[config.mk]
export PLATFORM = asap7
export DESIGN_NAME = register_writeback
export DESIGN_NICKNAME = d
export VERILOG_FILES = /design/src/rtl/register_writeback.sv
export SDC_FILE = /design/constraint.sdc
export NUM_CORES = 2
export LEC_CHECK = 0
export ABC_CLOCK_PERIOD_IN_PS = 250
export BUFFER_PORTS_ARGS = -buffer_cell BUFx2_ASAP7_75t_R
export CAP_MARGIN = 10
export CELL_PAD_IN_SITES_DETAIL_PLACEMENT = 1
export CELL_PAD_IN_SITES_GLOBAL_PLACEMENT = 1
export CORE_AREA = 1 1 51.1 51.3
export CORNER = BC
export DETAILED_ROUTE_END_ITERATION = 8
export DIE_AREA = 0 0 52.1 52.3
export PLACE_DENSITY = 0.62
export SYNTH_ARGS = -nofsm -noshare
export SYNTH_HDL_FRONTEND = slang
export SYNTH_SLANG_ARGS = --single-unit
[constraint.sdc]
# times in ps, capacitances in fF
create_clock -name clk -period 250 [get_ports clk]
set_clock_uncertainty 20 [all_clocks]
set_input_delay 12.5 -clock clk [delete_from_list [all_inputs] [get_ports clk]]
set_output_delay 12.5 -clock clk [all_outputs]
set_load 0.5 [all_outputs]
[src/rtl/register_writeback.sv]
// register_writeback
//   Writeback end of the register-file interface. Owns the architectural
//   register file read by the operand-read stage, commits execute/memory
//   results (including a second destination such as RDX for IMUL as an
//   extra write cycle) and keeps a pending-write scoreboard so the read
//   stage stalls on RAW/WAW hazards.
//
// Ports
//   clk, reset_n            clock (rising edge), asynchronous active-low reset
//   issue*In                instruction issued by the read stage; sets pending bits
//   srcReg1/2*In            read-stage source operands checked for RAW hazards
//   hazardStallOut          combinational stall request to the read stage
//   wbValidIn/wbReadyOut    writeback handshake
//   wbDest*/wbResultIn      primary destination and result
//   wbSpecial*In            secondary destination and result
//   registerFileOut         current architectural register contents
//   wbDoneOut               one-cycle pulse per retired instruction
//   retireCountOut          retired-instruction counter (wraps)
module register_writeback #(
  parameter int                    NUM_REGS   = 16,
  parameter int                    DATA_WIDTH = 64,
  parameter logic [DATA_WIDTH-1:0] RSP_INIT   = '0
) (
  input  logic                                 clk,
  input  logic                                 reset_n,
  input  logic                                 issueValidIn,
  input  logic [$clog2(NUM_REGS)-1:0]          issueDestRegIn,
  input  logic                                 issueDestValidIn,
  input  logic [$clog2(NUM_REGS)-1:0]          issueSpecialRegIn,
  input  logic                                 issueSpecialValidIn,
  input  logic [$clog2(NUM_REGS)-1:0]          srcReg1In,
  input  logic                                 srcReg1ValidIn,
  input  logic [$clog2(NUM_REGS)-1:0]          srcReg2In,
  input  logic                                 srcReg2ValidIn,
  output logic                                 hazardStallOut,
  input  logic                                 wbValidIn,
  output logic                                 wbReadyOut,
  input  logic [$clog2(NUM_REGS)-1:0]          wbDestRegIn,
  input  logic                                 wbDestValidIn,
  input  logic [DATA_WIDTH-1:0]                wbResultIn,
  input  logic [$clog2(NUM_REGS)-1:0]          wbSpecialRegIn,
  input  logic                                 wbSpecialValidIn,
  input  logic [DATA_WIDTH-1:0]                wbSpecialResultIn,
  output logic [NUM_REGS-1:0][DATA_WIDTH-1:0]  registerFileOut,
  output logic                                 wbDoneOut,
  output logic [31:0]                          retireCountOut
);

  localparam int IDX_W   = $clog2(NUM_REGS);
  localparam int RSP_IDX = 4;

  typedef enum logic {IDLE, SPECIAL} state_t;

  state_t                              state_q, state_d;
  logic [NUM_REGS-1:0][DATA_WIDTH-1:0] regs_q, regs_d;
  logic [NUM_REGS-1:0]                 pending_q, pending_d;
  logic [IDX_W-1:0]                    spec_reg_q, spec_reg_d;
  logic [DATA_WIDTH-1:0]               spec_res_q, spec_res_d;
  logic [31:0]                         retire_cnt_q, retire_cnt_d;
  logic                                done_q;

  logic                                wr_en;
  logic [IDX_W-1:0]                    wr_idx;
  logic [DATA_WIDTH-1:0]               wr_data;
  logic                                retire;
  logic [NUM_REGS-1:0]                 clr_mask;
  logic [NUM_REGS-1:0]                 set_mask;

  // A register being written this cycle still reads as pending: the stall
  // is taken from the registered scoreboard only, with no bypass.
  always_comb begin
    hazardStallOut = (srcReg1ValidIn      & pending_q[srcReg1In])      |
                     (srcReg2ValidIn      & pending_q[srcReg2In])      |
                     (issueDestValidIn    & pending_q[issueDestRegIn]) |
                     (issueSpecialValidIn & pending_q[issueSpecialRegIn]);
  end

  // Writeback FSM: IDLE accepts requests, SPECIAL spends one cycle on the
  // latched second destination before the instruction retires.
  always_comb begin
    state_d    = state_q;
    wbReadyOut = (state_q == IDLE);
    wr_en      = 1'b0;
    wr_idx     = '0;
    wr_data    = '0;
    spec_reg_d = spec_reg_q;
    spec_res_d = spec_res_q;
    retire     = 1'b0;
    clr_mask   = '0;
    case (state_q)
      IDLE: begin
        if (wbValidIn) begin
          if (wbDestValidIn) begin
            wr_en              = 1'b1;
            wr_idx             = wbDestRegIn;
            wr_data            = wbResultIn;
            clr_mask[wbDestRegIn] = 1'b1;
          end
          if (wbSpecialValidIn) begin
            spec_reg_d = wbSpecialRegIn;
            spec_res_d = wbSpecialResultIn;
            state_d    = SPECIAL;
          end else begin
            retire = 1'b1;
          end
        end
      end
      SPECIAL: begin
        // Written one cycle after the primary, so it wins when both
        // destinations name the same register.
        wr_en                = 1'b1;
        wr_idx               = spec_reg_q;
        wr_data              = spec_res_q;
        clr_mask[spec_reg_q] = 1'b1;
        retire               = 1'b1;
        state_d              = IDLE;
      end
      default: state_d = IDLE;
    endcase
  end

  // Scoreboard next state. An issue that arrives while stalled is a protocol
  // violation and is dropped; a same-cycle set and clear leaves the bit set.
  always_comb begin
    set_mask = '0;
    if (issueValidIn && !hazardStallOut) begin
      if (issueDestValidIn)    set_mask[issueDestRegIn]    = 1'b1;
      if (issueSpecialValidIn) set_mask[issueSpecialRegIn] = 1'b1;
    end
    pending_d = (pending_q & ~clr_mask) | set_mask;
  end

  always_comb begin
    regs_d = regs_q;
    if (wr_en) regs_d[wr_idx] = wr_data;
    retire_cnt_d = retire_cnt_q + {31'd0, retire};
  end

  always_ff @(posedge clk or negedge reset_n) begin
    if (!reset_n) begin
      state_q      <= IDLE;
      pending_q    <= '0;
      spec_reg_q   <= '0;
      spec_res_q   <= '0;
      retire_cnt_q <= '0;
      done_q       <= 1'b0;
      for (int i = 0; i < NUM_REGS; i++) begin
        regs_q[i] <= (i == RSP_IDX) ? RSP_INIT : '0;
      end
    end else begin
      state_q      <= state_d;
      pending_q    <= pending_d;
      spec_reg_q   <= spec_reg_d;
      spec_res_q   <= spec_res_d;
      retire_cnt_q <= retire_cnt_d;
      done_q       <= retire;
      regs_q       <= regs_d;
    end
  end

  assign registerFileOut = regs_q;
  assign wbDoneOut       = done_q;
  assign retireCountOut  = retire_cnt_q;

endmodule

Word level (Yosys, flattened, before mapping)
Index checks and enable logic that the tools add are counted.
{"block": "classes", "addsub": 1, "n_lt_le_gt_ge": 12, "mux": 41, "bitwise": 12, "reduce_logical": 8}
{"op": "1024-bit bitwise mux", "count": 1}
{"op": "64-bit demux with 4-bit select", "count": 1}
{"op": "64-bit two-way mux", "count": 3}
{"op": "64-bit case mux with 2 select lines", "count": 1}
{"op": "16-bit two-way mux", "count": 6}
{"op": "4-bit by 5-bit less-than comparator with 1-bit output, second input constant", "count": 7}
{"op": "32-bit by 1-bit adder with 32-bit output", "count": 1}
{"op": "16-bit OR", "count": 2}
{"op": "16-bit case mux with 2 select lines", "count": 1}
{"op": "4-bit by 1-bit >= comparator with 1-bit output, second input constant", "count": 5}
{"op": "16-bit bitwise AND", "count": 1}
{"op": "1-bit binary-select mux with 4-bit select", "count": 4}
{"op": "1-bit demux with 4-bit select", "count": 4}
{"op": "16-bit inverter", "count": 1}
{"op": "1-bit two-way mux", "count": 14}
{"op": "4-bit two-way mux", "count": 2}
{"op": "4-bit case mux with 2 select lines", "count": 1}
{"op": "1-bit logical AND", "count": 6}
{"op": "1-bit case mux with 2 select lines", "count": 3}
{"op": "1-bit bitwise AND", "count": 4}
{"op": "1-bit OR", "count": 3}
{"op": "3-bit AND reduction", "count": 1}
{"op": "1-bit zero test", "count": 1}
{"op": "1-bit inverter", "count": 1}
{"block": "word_totals", "register_bits": 1142, "in_bits": 162, "output_inout_bits": 1059, "word_cells": 96}

Longest topological paths before layout
{"block": "logic_depth", "depth_word": 13, "ltp_mapped": 9, "mapped_depth_nobuf": 7}

Worst setup path after synthesis
OpenSTA, ideal clock, no wires.
{"block": "synth_path", "kind": "register -> register", "startpoint": "reg state_q", "endpoint": "reg regs_q, in the netlist registerFileOut[181]", "setup_time_ps": 14.7, "t_arrival_ps": 235.3, "required_ps": 215.3, "path_slack_ps": -20.0, "path_stages_with_launch": 10, "n_path_buf": 3, "synth_period_minus_slack_ps": 270.0, "path_cell_list": "DFFASRHQNx1 > BUFx6f > AND3x1 > AO22x1 > INVx1 > OR3x1 > BUFx2 > BUFx2 > NAND2x1 > OA21x2"}
{"block": "synth_via", "elab_chain_len": 7, "word_cells_on_any_way": 10, "cone_classes": "order compare (2); mux (6); bitwise (1); reduce/logical (1)"}
{"item": "start, declared", "line_no": "54", "source": "state_t state_q, state_d;"}
{"item": "start signal, assigned", "line_no": "151", "source": "state_q <= state_d;"}
{"item": "1-bit inverter (no source line)"}
{"item": "4-bit case mux with 2 select lines", "line_no": "90", "source": "case (state_q)"}
{"item": "4-bit by 5-bit less-than comparator with 1-bit output (not written as such) / 4-bit by 1-bit >= comparator with 1-bit output (equally long branches)", "line_no": "135", "source": "if (wr_en) regs_d[wr_idx] = wr_data;"}
{"item": "1-bit logical AND (not written as such)", "line_no": "135"}
{"item": "64-bit two-way mux (not written as such)", "line_no": "135"}
{"item": "64-bit demux with 4-bit select", "line_no": "135"}
{"item": "1024-bit bitwise mux", "line_no": "135"}
{"item": "end signal, assigned by index", "line_no": "148", "source": "regs_q[i] <= (i == RSP_IDX) ? RSP_INIT : '0;"}
{"item": "end signal, assigned", "line_no": "157", "source": "regs_q <= regs_d;"}
{"item": "end, declared", "line_no": "55", "source": "logic [NUM_REGS-1:0][DATA_WIDTH-1:0] regs_q, regs_d;"}
Several ways; a longest one is shown, not always the timed one.
A chain may end at the register's enable or synchronous reset.

Worst setup path after layout
{"block": "layout_path", "startpoint": "reg pending_q[15]", "endpoint": "out hazardStallOut"}
{"block": "layout_via", "elab_chain_len": 6, "word_cells_on_any_way": 15, "cone_classes": "mux (8); bitwise (7)"}
{"item": "start, declared", "line_no": "56", "source": "logic [NUM_REGS-1:0] pending_q, pending_d;"}
{"item": "start signal, assigned", "line_no": "152", "source": "pending_q <= pending_d;"}
{"item": "1-bit binary-select mux with 4-bit select (on tied branches)", "line_no": "72, 73"}
{"item": "1-bit two-way mux (on tied branches)", "line_no": "72, 73"}
{"item": "1-bit bitwise AND (on tied branches)", "line_no": "72, 73"}
{"item": "1-bit OR", "line_no": "72", "source": "hazardStallOut = (srcReg1ValidIn & pending_q[srcReg1In]) |"}
{"item": "1-bit OR", "line_no": "73", "source": "(srcReg2ValidIn & pending_q[srcReg2In]) |"}
{"item": "1-bit OR *", "line_no": "74", "source": "(issueDestValidIn & pending_q[issueDestRegIn]) |"}
{"item": "end, declared", "line_no": "35", "source": "output logic hazardStallOut,"}
Every way passes the cells marked *; elsewhere a longest branch is shown, timed or not. The select of a mux whose other input is x is not followed.

==> out/results.md <==
| Group | Result | Value |
|---|---|---|
| status | Status | finished, violations left |
| status | Violations in the final reports | setup timing |
| cts | CTS tree | done |
| routing | Total vias in the final route | 65990 |
| cts | Worst skew pair latency | 87 ps |
| routing | Starting DRT DRC Count | 1468 |
| sta | Post-layout minimum cycle time | 316.4 ps |
| setup path | Element type at the critical path start | flip-flop |
| placement | Weighted congestion reported at the end of routability-driven placement | 0.6027 |
| final layout | Layout-stage area growth over the synthesis result | 49.62% |
| pwr | Standby leakage power | 716.6 nW |
| flow run | Max-capacitance violation count | 0 |
| pwr | Worst ir drop on vdd | 9.004 mV |
| global route | Number of global-route vias before repair | 58910 |
| sta | Max Slew Vio Count | 0 |
| final layout | Footprint of the flip-flops and latches | 432.9 sq um |
| sta | Final-layout worst hold slack | 3.536 ps |
| final layout | Filler cells | 15940 |
| routing | Detailed-route wire length | 31890 um |
| pwr | Overall power consumption | 31.17 mW |
| setup path | Highest net fanout along the worst path | 3 |
| floorplan | Die Footprint | 2725 sq um |
| sta | Max Clock Freq | 3160 MHz |
| cts | Clock-pin slew of the registers on the worst-case setup and hold paths | 19 ps |
| sta | Slew at the pin with the worst max-slew slack | 238.5 ps |
| final layout | Proportion of layout cells with a drive suffix above 1 | 52.08% |
| synth | Number of register bits inferred by synthesis | 1142 |
| final layout | Number of inserted diodes | 0 |
| synth | Top cells by area in the synthesized netlist | DFFASRHQNx1, OA21x2, NAND2x1 |
| routing | Antenna Nets Post-Route | 0 |
| synth | Cell area after synthesis | 749.1 sq um |
| final layout | Multi-input gate area in the final layout | 269.2 sq um |
| floorplan | Horizontal extent of the die | 52.10 um |
| routing | Vias per std cell | 6.935 |
| setup path | Signal arrival time at the worst endpoint | 284 ps |
| setup path | Element type at the critical path end | output pin |
| setup path | Maximum cell stage delay along the critical path | 51 ps |
| global route | Total routing resource utilization after global routing | 13.22% |
| sta | Unrepaired setup endpoints after global routing | yes |
| sta | Final hold violation count | 0 |
| final layout | Most used cells in the layout excluding fill and tap cells | BUFx2, INVx1, DFFASRHQNx1, TIEHIx1, OA21x2 |
| placement | DP HPWL | 21460 um |
| pwr | Power density over cell area | 27810 nW/um^2 |
| floorplan | Die height | 52.30 um |
| routing | Detailed-routed wire length on M3 | 15530 um |
| final layout | Most frequent standard cell in the layout excluding fill and tap cells | BUFx2 |
| setup path | Highest-delay cell along the critical path | DFFASRHQNx1 |
| synth | Share of flip-flops with an asynchronous set or reset | 100.0% |
| synth | Most instantiated flip-flop cell in the synthesis netlist | DFFASRHQNx1 |
| worst hold path | Worst hold path type | primary input to flip-flop |
| routing | Detailed-route wire length per cell | 3.351 um |
| routing | Top layer used by detailed routing | M6 |
| routing | First-pass DRT Iterations | 4 |
| cts | Total CTS buffers | 61 |
| synth | Part of the Yosys area used for sequential elements | 57.79% |
| synth | Post-synth top area share | 57.79% |
| sta | Final setup violation count | 1124 |
| synth | Cells after synthesis | 5140 |
| setup path | Series of cell instances along the critical path | BUFx3, NAND2x1, OA211x2, AO21x1, AO32x1, AOI21x1, AND3x4, INVx3, BUFx3 |
| cts | Clock tree root buffer cell | BUFx16f |
| synth | Post-synthesis average cell area | 0.1457 sq um |
| synth | Cell accounting for the most synthesized area | DFFASRHQNx1 |
| placement | PortBufs | 1220 |
| global route | Maximum number of pins on one net before global-route repair | 67 |
| cts | Maximum buffer depth of the clock tree | 3 |
| setup path | Top cell by count, worst path | BUFx3 |
| floorplan | Site row count | 186 |
| global route | Overflow left after global routing | 0 |
| routing | Detailed-route DRC error count | 0 |
| sta | Share of the clock period used by the worst path | 126.6% |
| setup path | Endpoint required time on the critical path | 218 ps |
| floorplan | Placeable core region | 2514 sq um |
| cts | Total number of H-tree levels | 2 |
| sta | Slew margin rel. | 25.48% |
| floorplan | Top-level port count | 1221 |
| sta | Smallest setup slack after layout | -66.44 ps |
| final layout | Final nets | 9067 |
| routing | DR WL M4 | 3877 um |
| setup path | Startpoint-to-endpoint class of the critical path | flip-flop to output pin |
| routing | Wire length on M2 | 11230 um |
| cts | Clock tree sinks | 1142 |
| global route | Global-route wire length before repair | 42590 um |
| floorplan | Initial core utilization | 29.80% |
| synth | Warnings, synthesis | 1 |
| synth | Unique masters post-synth | 27 |
registers in the layout, summed over array words and instances (netlist names):
name             flops
retireCountOut      32
spec_reg_q           4
pending_q           16
registerFileOut   1024
wbDoneOut            1
state_q              1
spec_res_q          64
synth_stat cells, types with 2 or more instances:
master	n
AO32x1	32
XNOR2x1	4
OR5x1	5
OR4x1	6
OA21x2	1034
OR4x2	2
DFFASRHQNx1	1142
OR3x1	31
BUFx3	10
NOR2x1	13
AO21x1	87
AND2x2	98
AND3x1	18
NAND2x1	1044
INVx1	1164
XNOR2x2	18
BUFx2	315
OA211x2	10
AOI21x1	5
OR2x2	17
AO22x1	69
OAI21x1	8
AND4x1	3
BUFx6f	2
critical path, delay by kind of cell (launching register included):
kind,cells,cell delay (ps)
flops,1,51
compound gates,4,78
simple gates,2,30
buf+inv,3,40
cell families after synthesis:
group	share of synthesized area, %
buffers and inverters	10.02
other	0.005839
and+or+nand+nor	14.49
xor gates and xnor gates	0.4788
AOI/OAI and AO/OA	17.21
DFF	57.79
report_power, final:
group,internal (mW),switching [mW],leakage (nW)
clock network,3.68,2.65,32.7
logic,7.11,4.92,544
registers,10.4,2.41,140
final timing paths:
check / from / end / slack (ps) / cells after the start
worst max-delay path: pending_q[15]$_DFF_PN0_ / hazardStallOut / -66 / 9
worst max register to register: state_q$_DFF_PN0_ / registerFileOut[92]$_DFFE_PN0P_ / -58 / 11
min in group asynchronous: reset_n / spec_res_q[37]$_DFFE_PN0P_ / 16 / 7
max in group asynchronous: reset_n / registerFileOut[410]$_DFFE_PN0P_ / 43 / 8
worst min register to register: retireCountOut[21]$_DFF_PN0_ / retireCountOut[21]$_DFF_PN0_ / 27 / 1
worst min-delay path: wbResultIn[59] / registerFileOut[59]$_DFFE_PN0P_ / 4 / 7
repair_timing:
item,CTS,global route
hold buffers,933,12
setup buffers,100,100
hold endpoints to repair,2182,29
gates cloned,59,40
gates resized for setup,548,475
pin swaps,27,71
setup endpoints to repair,1049,1121
through the flow:
step	worst slack (ps)	cells	TNS, ps	util [%]	area [sq um]
2_1_floorplan	-15.91	6281	-279.6	-	803.0
3_3_place_gp	-39.31	8206	-16012	37.27	937.0
3_5_place_dp	-42.23	8206	-19028	37.27	937.0
4_1_cts	-77.23	9409	-20251	43.22	1087
5_1_grt	-77.17	9516	-44880	44.58	1121
6_report	-66.44	9516	-34061	44.58	1121
cell type report:
cell class,count,area share [%]
clock inverter,24,0.2862
sequential,1142,38.63
tie,1142,4.457
inverter,1164,4.553
multi-input combinational,2508,24.02
timing repair buffer,2886,23.91
clock buffer,90,2.695
tap,560,1.457
metal layers:
layer,GRT usage [%],vias up
M7,0,-
M6,0.04965,0
M5,2.985,8
M4,4.700,937
M3,27.04,5106
M2,30.06,38100
M1,-,21840
(Power assumes the default switching activity.)
